<file path="config.mk">
export PLATFORM = asap7
export DESIGN_NAME = board_mem_arbiter
export DESIGN_NICKNAME = d
export VERILOG_FILES = /design/src/rtl/tetris_pkg.sv /design/src/rtl/board_ram.sv /design/src/rtl/board_mem_arbiter.sv
export SDC_FILE = /design/constraint.sdc
export NUM_CORES = 1
export LEC_CHECK = 0
export BUFFER_PORTS_ARGS = -buffer_cell BUFx2_ASAP7_75t_R
export CORE_MARGIN = 1
export CORE_UTILIZATION = 50
export CORNER = BC
export DETAILED_ROUTE_END_ITERATION = 10
export HOLD_SLACK_MARGIN = 8.0
export PLACE_DENSITY = 0.68
export SLEW_MARGIN = 15
export SYNTH_ARGS = -nofsm -noshare
export SYNTH_HDL_FRONTEND = slang
export SYNTH_SLANG_ARGS = --single-unit
</file>
<file path="constraint.sdc">
# times in ps, capacitances in fF
create_clock -name clk -period 1440 [get_ports clk]
set_input_delay 216 -clock clk [delete_from_list [all_inputs] [get_ports clk]]
set_output_delay 216 -clock clk [all_outputs]
set_load 2 [all_outputs]
</file>
<file path="src/rtl/tetris_pkg.sv">
// Shared board geometry and types for the Tetris board memory.
//   BOARD_COLS/ROWS : board size in cells
//   CELL_PX         : cell edge length in pixels
//   BOARD_CELLS     : number of board memory entries
//   cell_color_t    : 3-bit cell colour, 0 = empty
//   cell_addr_t     : row-major cell index (row*10 + col)
//   arb_state_t     : arbiter FSM states
package tetris_pkg;

  localparam int BOARD_COLS  = 10;
  localparam int BOARD_ROWS  = 20;
  localparam int CELL_PX     = 16;
  localparam int BOARD_CELLS = 200;

  typedef logic [2:0] cell_color_t;
  typedef logic [7:0] cell_addr_t;

  typedef enum logic {
    IDLE,
    CLEAR
  } arb_state_t;

endpackage

</file>
<file path="src/rtl/board_ram.sv">
// 200 x 3-bit single-port synchronous RAM holding the board cells.
// Read data appears one cycle after an enabled access; a write returns the
// old contents on rdata.
//   clk   : system clock
//   en    : access enable (read and/or write this cycle)
//   we    : write enable, qualified by en
//   addr  : cell index, must be < BOARD_CELLS when en is high
//   wdata : colour to write
//   rdata : registered read data
module board_ram
  import tetris_pkg::*;
(
  input  logic        clk,
  input  logic        en,
  input  logic        we,
  input  cell_addr_t  addr,
  input  cell_color_t wdata,
  output cell_color_t rdata
);

  cell_color_t mem [BOARD_CELLS];

  always_ff @(posedge clk) begin
    if (en) begin
      if (we) begin
        mem[addr] <= wdata;
      end
      rdata <= mem[addr];
    end
  end

endmodule

</file>
<file path="src/rtl/board_mem_arbiter.sv">
// Board memory owner and single-port arbiter for the Tetris board.
// Prefetches each cell's colour a few pixels ahead of the VGA beam and
// presents it as a registered value, serves game-engine reads/writes through
// a req/gnt handshake, and runs a self-timed clear sweep.
// Priority: VGA fetch > clear sweep > game.
//   clk, reset         : system clock, synchronous active-high reset
//   vga_row, vga_col   : current beam position
//   vga_cell_color     : colour of the cell under the beam (0 = empty)
//   vga_in_board       : beam is inside the board area
//   gm_req/we/addr/wdata : game request, held until gm_gnt
//   gm_gnt             : combinational grant, access performed this cycle
//   gm_rvalid/gm_rdata : read return, one cycle after a read grant
//   clear_start        : pulse that starts the clear sweep
//   clear_busy         : clear sweep in progress
module board_mem_arbiter
  import tetris_pkg::*;
#(
  parameter int BOARD_X0 = 240,
  parameter int BOARD_Y0 = 80
) (
  input  logic        clk,
  input  logic        reset,
  input  logic [9:0]  vga_row,
  input  logic [9:0]  vga_col,
  output cell_color_t vga_cell_color,
  output logic        vga_in_board,
  input  logic        gm_req,
  input  logic        gm_we,
  input  cell_addr_t  gm_addr,
  input  cell_color_t gm_wdata,
  output logic        gm_gnt,
  output logic        gm_rvalid,
  output cell_color_t gm_rdata,
  input  logic        clear_start,
  output logic        clear_busy
);

  // Fetches run one cell ahead of the displayed window, at column phase 12,
  // so the colour is in the pending register before the cell's first pixel.
  localparam logic [9:0] Y_LO       = 10'(BOARD_Y0);
  localparam logic [9:0] Y_HI       = 10'(BOARD_Y0 + BOARD_ROWS * CELL_PX);
  localparam logic [9:0] X_FETCH_LO = 10'(BOARD_X0 - CELL_PX);
  localparam logic [9:0] X_FETCH_HI = 10'(BOARD_X0 + (BOARD_COLS - 1) * CELL_PX);
  localparam logic [9:0] X_LO       = 10'(BOARD_X0);
  localparam logic [9:0] X_HI       = 10'(BOARD_X0 + BOARD_COLS * CELL_PX);
  localparam cell_addr_t LAST_CELL  = 8'(BOARD_CELLS - 1);

  logic        row_in;
  logic        fetch_col_in;
  logic        disp_col_in;
  logic        fetch;
  logic        fetched;
  logic        fetch_p1;
  logic [9:0]  dy;
  logic [9:0]  dx;
  cell_addr_t  row_base;
  cell_addr_t  fetch_addr;
  cell_color_t pending;

  arb_state_t  state;
  cell_addr_t  clr_cnt;
  logic        clear_wr;
  logic        gm_in_range;
  logic        gm_access;
  logic        rd_oob_p1;

  logic        ram_en;
  logic        ram_we;
  cell_addr_t  ram_addr;
  cell_color_t ram_wdata;
  cell_color_t ram_rdata;

  assign row_in       = (vga_row >= Y_LO) && (vga_row < Y_HI);
  assign fetch_col_in = (vga_col >= X_FETCH_LO) && (vga_col < X_FETCH_HI);
  assign disp_col_in  = (vga_col >= X_LO) && (vga_col < X_HI);

  // The fetched flag makes a column held for several clocks fetch only once.
  assign fetch = row_in && fetch_col_in && (vga_col[3:0] == 4'd12) && !fetched;

  assign dy         = vga_row - Y_LO;
  assign dx         = vga_col - X_FETCH_LO;
  assign row_base   = {3'b000, dy[8:4]} * 8'd10;
  assign fetch_addr = row_base + {4'b0000, dx[7:4]};

  assign clear_wr    = (state == CLEAR) && !fetch;
  assign gm_in_range = gm_addr < 8'(BOARD_CELLS);
  assign gm_gnt      = gm_req && !fetch && (state == IDLE);
  assign gm_access   = gm_gnt && gm_in_range;

  always_comb begin
    ram_en    = 1'b0;
    ram_we    = 1'b0;
    ram_addr  = gm_addr;
    ram_wdata = gm_wdata;
    if (fetch) begin
      ram_en   = 1'b1;
      ram_addr = fetch_addr;
    end else if (clear_wr) begin
      ram_en    = 1'b1;
      ram_we    = 1'b1;
      ram_addr  = clr_cnt;
      ram_wdata = '0;
    end else if (gm_access) begin
      ram_en = 1'b1;
      ram_we = gm_we;
    end
  end

  board_ram u_board_ram (
    .clk   (clk),
    .en    (ram_en),
    .we    (ram_we),
    .addr  (ram_addr),
    .wdata (ram_wdata),
    .rdata (ram_rdata)
  );

  // Stage p0 -> p1: fetch issued, RAM read in flight
  always_ff @(posedge clk) begin
    if (reset) begin
      fetched  <= 1'b0;
      fetch_p1 <= 1'b0;
    end else begin
      fetch_p1 <= fetch;
      if (fetch) begin
        fetched <= 1'b1;
      end else if (vga_col[3:0] != 4'd12) begin
        fetched <= 1'b0;
      end
    end
  end

  // Stage p1 -> pending: fetched colour captured, then shown at cell entry
  always_ff @(posedge clk) begin
    if (reset) begin
      pending        <= '0;
      vga_cell_color <= '0;
      vga_in_board   <= 1'b0;
    end else begin
      if (fetch_p1) begin
        pending <= ram_rdata;
      end
      if (!(row_in && disp_col_in)) begin
        vga_cell_color <= '0;
        vga_in_board   <= 1'b0;
      end else if (vga_col[3:0] == 4'd0) begin
        vga_cell_color <= pending;
        vga_in_board   <= 1'b1;
      end
    end
  end

  // Stage p0 -> p1: game read grant to read return
  always_ff @(posedge clk) begin
    if (reset) begin
      gm_rvalid <= 1'b0;
    end else begin
      gm_rvalid <= gm_gnt && !gm_we;
    end
  end

  always_ff @(posedge clk) begin
    rd_oob_p1 <= !gm_in_range;
  end

  // Out-of-range reads are granted but never touch memory, so they return 0.
  assign gm_rdata = (gm_rvalid && !rd_oob_p1) ? ram_rdata : '0;

  always_ff @(posedge clk) begin
    if (reset) begin
      state      <= IDLE;
      clr_cnt    <= '0;
      clear_busy <= 1'b0;
    end else begin
      case (state)
        IDLE: begin
          if (clear_start) begin
            state      <= CLEAR;
            clr_cnt    <= '0;
            clear_busy <= 1'b1;
          end
        end
        CLEAR: begin
          // The sweep stalls on cycles the VGA path owns the port.
          if (!fetch) begin
            clr_cnt <= clr_cnt + 8'd1;
            if (clr_cnt == LAST_CELL) begin
              state      <= IDLE;
              clear_busy <= 1'b0;
            end
          end
        end
        default: begin
          state      <= IDLE;
          clear_busy <= 1'b0;
        end
      endcase
    end
  end

endmodule

</file>
Word-level counts from Yosys, hierarchy flattened:

Memory sizes are Yosys's and may differ from the RTL's. A register that Yosys moved wholly into a read port is not among the register bits.
Cells that the tools add are included.

* register bits after elaboration: 21
* bits in writable memories: 600
* input bits: 36
* output and inout bits: 10
* logic and storage cells: 81
* memories kept: 1

* $add $sub $neg: 4
* $mul: 1
* $lt $le $gt $ge: 7
* equality and inequality tests: 6
* multiplexer cells: 27
* bitwise logic cells: 2
* reductions and logical operators: 23

Memory list
* u_board_ram.mem: depth 200, width 3, rd ports 1, clocked after Yosys merged registers in 1, wr ports 1, line board_ram.sv:21 `cell_color_t mem [BOARD_CELLS];`

Operators by type and width (number)
* $mux W8: 4
* $lt A10 B9 Y1 const B: 3
* $ge A10 B8 Y1 const B: 2
* $mux W1: 17
* $pmux W8 S2: 1
* $logic_and A1 B1 Y1: 13
* $ge A10 B7 Y1 const B: 1
* $mux W3: 3
* $sub A9 B7 Y9 const B: 1
* $add A8 B1 Y8 const B: 1
* $add A8 B4 Y8: 1
* $eq A8 B8 Y1 const B: 1
* $lt A8 B8 Y1 const B: 1
* $sub A8 B8 Y8 const B: 1
* $mul A5 B3 Y7 const B: 1
* $logic_not A1 Y1: 5
* $eq A4 B4 Y1 const B: 1
* $logic_not A4 Y1: 1
* $ne A2 B2 Y1 const B: 2
* $ne A4 B4 Y1 const B: 1
* $pmux W1 S2: 2
* $reduce_and A3 Y1: 1
* $ne A2 B1 Y1 const B: 1
* $not A1 Y1: 2
* 3 further kinds: 3

Logic depth before layout (Yosys ltp):

Gate-level depths: netlist of the first run.

* word-level depth: 15
* mapped depth: 18
* depth with buffers taken out: 15

By module:

A second synthesis of the first run with hierarchy kept.

* cells, all modules: 3567
* area, all modules: 446.396 sq um

By module, submodules not included
* board_ram: instances 1, cells each 3323, area each 418.679 sq um, sequential area each 175.835 sq um
* board_mem_arbiter: instances 1, cells each 244, area each 27.717 sq um, sequential area each 6.124 sq um

Least setup slack after synthesis of the first run:

Ideal clock, no wire load.

* path kind: input to register
* start point: input port vga_row[4]
* end point: memory u_board_ram.mem[16][2] (netlist name)
* setup time: 8.3 ps
* arrival: 618.2 ps
* setup slack: 813.5 ps
* stages: 18
* path through: BUFx6f -> OR3x2 -> NAND3x1 -> OA21x2 -> XNOR2x2 -> FAx1 -> INVx1 -> AND5x1 -> AOI21x1 -> AND2x2 -> OR4x1 -> AO31x2 -> OR2x2 -> BUFx2 -> BUFx2 -> NOR2x1 -> NOR2x1 -> AO21x1

* word-level cells in the longest chain between the ends: 15
* elaborated cells between the ends (all ways): 27
* classes of those cells: add/sub: 2; mul: 1; order compare: 2; mux: 13; reduce/logical: 9

Ends and longest elaborated chain
* start, declared: line board_mem_arbiter.sv:23 `input logic [9:0] vga_row,`
* parallel branches: the longest is 15 deep, another holds $sub A9 B7 Y9
* end, declared: line board_ram.sv:21

Parallel ways; which one is timed is not known.

Worst setup path after layout of the first run:

* start point: input port vga_row[4]
* end point: register u_board_ram.rdata[2], read port of u_board_ram.mem

* word-level cells in the longest chain between the ends: 12
* elaborated cells between the ends (all ways): 19
* classes of those cells: add/sub: 2; mul: 1; order compare: 2; mux: 5; reduce/logical: 9

Ends and longest elaborated chain
* parallel branches: the longest is 12 deep, another holds $sub A9 B7 Y9
* end, declared: line board_ram.sv:18 `output cell_color_t rdata`

Parallel ways; which one is timed is not known.
A chain may end at the register's enable or synchronous reset.

==> results_dict.tcl, run 1 <==
set metrics [dict create \
    cp-start-kind "primary input" \
    clock_path_buffers 3 \
    worst_pin_slew_ps 270 \
    netlist_area_sq_um 464 \
    drc 0 \
    viasPerCell 8.78 \
    portBuffers 41 \
    startpoint "vga_row[4]" \
    p_sw_mw 0.469 \
    criticalPathCategory "in -> reg" \
    hold_path_depth 1 \
    clock_skew_ps 8.26 \
    ys_ff_latch 624 \
    wl_per_cell_um 3.11 \
    fmax_mhz 1290 \
    routed_wirelength_mm 11.4 \
    h-tree-depth 2 \
    p_comb_share_pct 20.2 \
    rsz0062_at_grt "no" \
    grt_util_all_layers_pct 12.8 \
    grt_pass1_vias 28600 \
    p_seq_share_pct 49.9 \
    synth_most_common_cell "DFFHQNx1" \
    worstPathArrival_ps 838 \
    core_sq_um 919 \
    hp-start "u_board_ram.mem[195][2]$_DFFE_PP_" \
    avgSynthCellArea_sq_um 0.131 \
    synth_area_leaders "DFFHQNx1 (39%), AO21x1 (9.5%), NOR2x1 (8.7%), NAND2x1 (7.8%), OA21x2 (5.6%)" \
    crit_path_end_kind "flop" \
    p_leak_nw 295 \
    cts_num_sinks 624 \
    hold_path_class "reg -> reg" \
    area_delta_synth_final_pct 1.87 \
    vias 32300 \
    cts_root_buf "BUFx8" \
    overflow 0 \
    ios 46 \
    hold_viol 0 \
    first_pass_iters 4 \
    synth_top_area_cell "DFFHQNx1" \
    drive_above_1_share_pct 21.0 \
    drtIter0Drc 886 \
    required_ps 1505 \
    clkTransAtPathRegs_ps 14 \
    start_util_pct 50.5 \
    holdBufCountCts 0 \
    power_mw 1.70 \
    power_frac_clock_pct 29.9 \
    synth_top_area_share_pct 39.2 \
    yosys_warnings 1 \
    cts_buffers 35 \
    switching_share_pct 27.5 \
    cts_tree "done" \
    ctsResizeCount 0 \
    worstReg2RegStart "state$_SDFF_PP0_" \
    drv_slew 0 \
    finalCriticalPeriod_ps 773 \
    finalCritPeriodShare_pct 53.7 \
    die_height_um 32.5 \
    fp-row-count 112 \
    finalSetupViolations 0 \
    p_per_area_mw_per_mm2 3600 \
    synth_nets 3577 \
    synthCells 3538 \
    cp_max_fo 121 \
    antenna_cells 0 \
    async_flop_share_pct 0 \
    seq_area_frac_synth_pct 39.2 \
    yosysUniqueCellTypes 44 \
    post-route-cell-area_sq_um 473 \
    clkLatencyLatePin_ps 75 \
    place_area_sq_um 457 \
    grt_max_degree 148 \
    p_int_mw 1.23 \
    synth_common_cells "DFFHQNx1 (624), AO21x1 (504), NOR2x1 (462), NAND2x1 (416), OA21x2 (253)" \
    die_area_sq_mm 0.00105 \
    gp_congestion 0.579 \
    synthFlopType "DFFHQNx1" \
    cts_setup_buffers 0 \
    max_slew_margin_pct 15.7 \
    tns_ps 0 \
    status "finished, final reports clean" \
    grt_pass1_wl_mm 16.7 \
    r2r_cells 11 \
    hpwl_mm 6.78 \
    final_nets 3411 \
    cap_violations 0 \
    hold_slack_ps 35.6 \
    die_w_um 32.5 \
    ant_nets 0 \
    ir_worst_vdd_mv 1.42 \
]
path summary, 6_finish.rpt:
path,slack (ps),endpoint
hold reg to reg,36,u_board_ram.mem[195][2]$_DFFE_PP_
setup reg to reg,777,u_board_ram.rdata[2]$_DFFE_PP_
setup / recovery,667,u_board_ram.rdata[2]$_DFFE_PP_
hold / removal,36,u_board_ram.mem[195][2]$_DFFE_PP_
placed cells by master, fill, tap and decap left out, types with 21 or more instances in the layout:
cell      Yosys  routed
AO32x1       21      21
AOI21x1      46      46
OAI21x1      32      32
BUFx16f       0      34
INVx1        81      81
AND3x1      237     237
DFFHQNx1    624     624
NOR2x1      462     462
OR4x1        33      33
AND2x2      139     135
OA21x2      253     253
OA211x2      50      50
BUFx2       220      52
AO211x2      57      57
OR3x1        67      67
AO21x1      504     503
NAND2x1     416     416
AND4x1       37      37
AOI211x1     73      73
flip-flops by register name, summed over array words and instances (netlist names):
register,cells
u_board_ram.mem,600
clr_cnt,8
pending,3
u_board_ram.rdata,3
vga_cell_color,3
clear_busy,1
fetch_p1,1
fetched,1
gm_rvalid,1
rd_oob_p1,1
state,1
vga_in_board,1
per-layer routing:
| metal | part of all wire [%] | global-route usage, % | wire (um) |
|---|---|---|---|
| M2 | 38 | 30.6 | 4340 |
| M7 | 0 | 0 | 0 |
| M5 | 2.4 | 2.11 | 270 |
| M6 | 0 | 0 | 0 |
| M3 | 49 | 26.4 | 5600 |
| M4 | 11 | 2.78 | 1240 |
power by group through the flow:
stage	Clock [mW]	Sequential, mW	Combinational [mW]
finish	0.509	0.850	0.344
CTS	0.510	0.851	0.340
global placement	0	0.872	0.334
floorplan	0	0.866	0.307
global route	0.528	0.854	0.356
detailed placement	0	0.873	0.338
cells by family after synthesis:
logic type / after synthesis / synth area share [%]
AO/OA/AOI/OAI: 1126 / 27.7
XOR/XNOR: 11 / 0.380
adder cells (fa/ha/maj): 3 / 0.132
buffers and inverters: 341 / 5.09
flip-flops: 624 / 39.2
AND/OR/NAND/NOR: 1433 / 27.5
layout make-up:
cell class | instances | area, sq um
inverters | 81 | 3.54
clock inverters | 3 | 0.714
fillers | 4433 | 447
well taps | 281 | 8.19
multi-input cells | 2573 | 259
repair buffers | 57 | 5.32
clock buffers | 60 | 14.2
flip-flops and latches | 624 | 182
metrics by stage:
stage | util, % | cells | setup WS, ps
finish | 51.4 | 3679 | 667
global route | 51.4 | 3679 | 668
CTS | 51.3 | 3677 | 703
detailed placement | 49.7 | 3614 | 623
global placement | 49.7 | 3614 | 627
floorplan | - | 3538 | 814
critical path, cell delays in order:
cell,delay [ps]
BUFx2,26
OR3x2,40
AO22x2,32
OR4x2,82
NAND2x2,103
BUFx6f,58
AOI211x1,49
OA21x2,28
OR4x1,29
AO221x1,21
OR4x1,28
OA31x2,18
Power figures use the tool's default switching activity.
==> run 2: changes to the inputs <==
==> constraint.sdc (replaced) <==
# times in ps, capacitances in fF
create_clock -name clk -period 800 [get_ports clk]
set_input_delay 120 -clock clk [delete_from_list [all_inputs] [get_ports clk]]
set_output_delay 120 -clock clk [all_outputs]
set_load 2 [all_outputs]
==> run 2 against run 1 <==
Register-to-register slack worse by 480 ps. Core utilization up 0.26 points. Worst hold slack better by 0.26 ps. Clock-buffer cell count down 7. Critical endpoint unchanged.
==> results_dict.tcl, run 2 (synthesized netlist as in run 1, its figures left out) <==
set metrics [dict create \
    crit_path_end_kind "flop" \
    drive_above_1_share_pct 21.6 \
    ios 46 \
    criticalPathCategory "in -> reg" \
    power_mw 3.05 \
    cts_setup_buffers 0 \
    clock_path_buffers 3 \
    worstPathArrival_ps 620 \
    largest_reg_flops 600 \
    antenna_cells 0 \
    tns_ps 0 \
    first_pass_iters 7 \
    hpwl_mm 7.13 \
    regMostFlops "u_board_ram.mem" \
    ant_nets 0 \
    drc 0 \
    finalCriticalPeriod_ps 551 \
    viasPerCell 8.76 \
    vias 32500 \
    overflow 0 \
    cts_buffers 34 \
    hold_path_class "reg -> reg" \
    finalSetupViolations 0 \
    h-tree-depth 2 \
    cp_max_fo 21 \
    wl_m2_mm 4.32 \
    final_nets 3440 \
    routed_wirelength_mm 11.6 \
    holdBufCountCts 0 \
    area_delta_synth_final_pct 2.39 \
    m4RoutedLength_mm 1.24 \
    ctsResizeCount 0 \
    drv_slew 0 \
    gp_congestion 0.568 \
    worst_pin_slew_ps 211 \
    finalCritPeriodShare_pct 68.9 \
    max_slew_margin_pct 34.2 \
    hold_viol 0 \
    cp-start-kind "primary input" \
    rsz0062_at_grt "no" \
    p_leak_nw 297 \
    status "finished, final reports clean" \
    cts_tree "done" \
    grt_pass1_wl_mm 17.0 \
    required_ps 869 \
    cts_num_sinks 624 \
    drtIter0Drc 841 \
    layout_commonest_cell "DFFHQNx1" \
    wl_m3_mm 5.76 \
    cap_violations 0 \
    die_area_sq_mm 0.00105 \
    start_util_pct 50.5 \
    clkTransAtPathRegs_ps 14 \
    wl_per_cell_um 3.12 \
    p_per_area_mw_per_mm2 6420 \
    mostFrequentLayoutCells "DFFHQNx1 (624), AO21x1 (503), NOR2x1 (462)" \
    portBuffers 41 \
    clock_skew_ps 10.6 \
    die_height_um 32.5 \
    ir_worst_vdd_mv 2.42 \
    fmax_mhz 1810 \
    core_sq_um 919 \
    cts_root_buf "BUFx8" \
    grt_util_all_layers_pct 13.0 \
    reg_top3 "u_board_ram.mem: 600 flops, clr_cnt: 8 flops" \
    grt_pass1_vias 29300 \
    fp-row-count 112 \
    clkLatencyLatePin_ps 75 \
    die_w_um 32.5 \
    grt_max_degree 120 \
]
## run 2: changes by cell type in the layout (fill, tap and decap cells not counted), sizes merged
cell  change
BUF      +23
INV       +3
## run 2: through the flow
| step | setup slack [ps] | util, % | hold slack (ps) | area [sq um] | std cells |
|---|---|---|---|---|---|
| after floorplan | 270 | - | 34.3 | 464 | 3538 |
| after global placement | 186 | 50.0 | 35.2 | 460 | 3644 |
| after detailed placement | 179 | 50.0 | 35.6 | 460 | 3644 |
| after CTS | 257 | 51.6 | 36.0 | 474 | 3703 |
| after global routing | 243 | 51.7 | 36.7 | 475 | 3705 |
| final | 249 | 51.7 | 35.9 | 475 | 3705 |
## run 2: worst max-delay path: stages
cell	delay, ps
BUFx2	26
INVx1	23
AND2x2	18
XNOR2x2	26
FAx1	76
INVx1	17
OR5x1	17
OA21x2	53
NOR2x1	63
AO33x2	53
OR4x1	25
AO222x2	36
OR4x1	28
OA31x2	17
## run 2: final timing paths
| path | start | endpoint | slack, ps | cells past startpoint |
|---|---|---|---|---|
| worst max-delay path | vga_row[4] | u_board_ram.rdata[2]$_DFFE_PP_ | 249 | 14 |
| worst min-delay path | u_board_ram.mem[197][2]$_DFFE_PP_ | u_board_ram.mem[197][2]$_DFFE_PP_ | 36 | 1 |
| worst max register to register | fetched$_SDFFE_PP0P_ | u_board_ram.rdata[2]$_DFFE_PP_ | 295 | 11 |
| worst min register to register | u_board_ram.mem[197][2]$_DFFE_PP_ | u_board_ram.mem[197][2]$_DFFE_PP_ | 36 | 1 |
## run 2: final cells by class
type                       count  area (sq um)
clock inverter                 6          1.01
multi-input combinational   2573           259
clock buffer                  53          13.3
fill                        4458           444
inverter                      81          3.54
sequential                   624           182
timing repair buffer          87          8.41
tap                          281          8.19
## run 2: where the power goes
group | total [mW] | internal [mW] | switching (mW)
sequential | 1.53 | 1.42 | 0.112
combinational | 0.625 | 0.316 | 0.309
clock | 0.892 | 0.465 | 0.427
## run 2: metal layers
layer | vias up | track usage, % | share of wire, %
M3 | 2110 | 27.2 | 50
M1 | 12000 | - | -
M7 | - | 0 | 0
M4 | 193 | 3.17 | 11
M2 | 18100 | 30.5 | 37
M6 | 0 | 0 | 0
M5 | 2 | 1.90 | 2.0
==> run 3: changes to the inputs <==
==> constraint.sdc (replaced) <==
# times in ps, capacitances in fF
create_clock -name clk -period 570 [get_ports clk]
set_input_delay 85.5 -clock clk [delete_from_list [all_inputs] [get_ports clk]]
set_output_delay 85.5 -clock clk [all_outputs]
set_load 2 [all_outputs]
==> run 3 against run 2 <==
Clock-buffer cell count down 2. Critical path depth up 2. Worst hold slack worse by 8.6 ps. Total power up 41%. Clock skew down 1.1 ps. Worst setup slack worse by 160 ps. Routed wire length up 0.33%. Sequential share of layout area down 0.42 points. Via count up 1.7%. Critical path type unchanged. Register-to-register slack worse by 150 ps. Cell count up 1.6%. Sequential power up 41%.
==> results_dict.tcl, run 3 (synthesized netlist as in run 1, its figures left out) <==
set metrics [dict create \
    fp-row-count 112 \
    cap_violations 0 \
    drc 0 \
    clkLatencyLatePin_ps 73 \
    regMostFlops "u_board_ram.mem" \
    first_pass_iters 6 \
    cts_tree "done" \
    hpwl_mm 7.55 \
    drv_slew 0 \
    gp_congestion 0.590 \
    drtIter0Drc 757 \
    ios 46 \
    finalCriticalPeriod_ps 480 \
    fmax_mhz 2080 \
    tns_ps 0 \
    grt_util_all_layers_pct 12.9 \
    wl_per_cell_um 3.08 \
    grt_pass1_vias 29100 \
    ir_worst_vdd_mv 3.29 \
    clkTransAtPathRegs_ps 17 \
    die_area_sq_mm 0.00105 \
    cp-start-kind "primary input" \
    p_per_area_mw_per_mm2 8960 \
    h-tree-depth 2 \
    p_leak_nw 303 \
    grt_max_degree 98 \
    cts_buffers 34 \
    vias 33000 \
    viasPerCell 8.77 \
    antenna_cells 0 \
    cts_num_sinks 624 \
    rsz0062_at_grt "no" \
    m4RoutedLength_mm 1.26 \
    ant_nets 0 \
    die_height_um 32.5 \
    start_util_pct 50.5 \
    grt_pass1_wl_mm 17.0 \
    utilization_pct 52.2 \
    worstPathArrival_ps 540 \
    hold_viol 0 \
    cts_root_buf "BUFx8" \
    ctsResizeCount 0 \
    worst_pin_slew_ps 171 \
    overflow 0 \
    final_nets 3497 \
    core_sq_um 919 \
    largest_reg_flops 600 \
    hold_path_class "in -> reg" \
    clock_path_buffers 3 \
    die_w_um 32.5 \
    holdBufCountCts 0 \
    drive_above_1_share_pct 22.9 \
    reg_top3 "u_board_ram.mem: 600 flops, clr_cnt: 8 flops" \
    criticalPathCategory "in -> reg" \
    cp_max_fo 13 \
    crit_path_end_kind "flop" \
    max_slew_margin_pct 46.7 \
    layout_commonest_cell "DFFHQNx1" \
    cts_setup_buffers 0 \
    n_fill_cell 4490 \
    routed_wirelength_mm 11.6 \
    area_delta_synth_final_pct 3.54 \
    multi_input_area_sq_um 259 \
    portBuffers 41 \
    clock_skew_ps 9.49 \
    mostFrequentLayoutCells "DFFHQNx1 (624), AO21x1 (503), NOR2x1 (462)" \
    layout.area.seq_sq_um 182 \
    wl_m3_mm 5.76 \
    wl_m2_mm 4.38 \
    finalSetupViolations 0 \
    status "finished, final reports clean" \
    required_ps 629 \
    finalCritPeriodShare_pct 84.3 \
]
-- run 3: worst paths after layout --
kind                                                        start                           endpoint  slack (ps)  cells after the start
worst min-delay path                                   gm_addr[7]                  rd_oob_p1$_DFF_P_          27                      3
worst max-delay path                                   vga_row[6]  u_board_ram.mem[134][2]$_DFFE_PP_          90                     16
worst min register to register  u_board_ram.mem[195][1]$_DFFE_PP_  u_board_ram.mem[195][1]$_DFFE_PP_          36                      1
worst max register to register                   state$_SDFF_PP0_     u_board_ram.rdata[1]$_DFFE_PP_         143                     12
-- run 3: worst max-delay path, stage by stage --
cell     delay [ps]
BUFx2            25
OR3x2            37
NAND3x1          15
OA21x2           18
XNOR2x2          27
FAx1             42
INVx1            19
AND5x1           35
AOI21x1          13
AND2x2           20
OR4x1            37
AND4x1           39
AND2x2           40
BUFx3            28
NAND2x1          26
OA21x2           23
-- run 3: layout make-up --
class                   instances  share of cell area, %
well taps                     281                   1.71
inverters                      81                  0.738
multi-input cells            2573                   53.8
flip-flops and latches        624                   37.9
clock inverters                 9                  0.228
clock buffers                  51                   2.77
repair buffers                144                   2.84
-- run 3: where the power goes --
part / leakage [nW] / internal, mW / total [mW] / switching [mW]
registers: 81.8 / 1.99 / 2.15 / 0.157
logic: 208 / 0.447 / 0.886 / 0.439
clock network: 13.8 / 0.661 / 1.27 / 0.610
-- run 3: per-layer routing --
layer / vias up / share of wire, % / global-route usage (%)
M1: 12100 / - / -
M2: 18500 / 38 / 31.2
M3: 2183 / 50 / 27.0
M4: 166 / 11 / 2.69
M5: 2 / 1.6 / 1.54
M6: 0 / 0.060 / 0
M7: - / 0 / 0
-- run 3: stage by stage --
stage | hold WS [ps] | cell area (sq um) | instances | power (mW) | setup WS, ps
3_5_place_dp | 35.4 | 466 | 3703 | 3.08 | 20.8
5_1_grt | 23.4 | 480 | 3763 | 4.38 | 84.1
4_1_cts | 22.9 | 480 | 3763 | 4.29 | 101
3_3_place_gp | 35.2 | 466 | 3703 | 3.07 | 26.3
6_report | 27.3 | 480 | 3763 | 4.30 | 89.6
2_1_floorplan | 34.3 | 464 | 3538 | 2.96 | 74.0
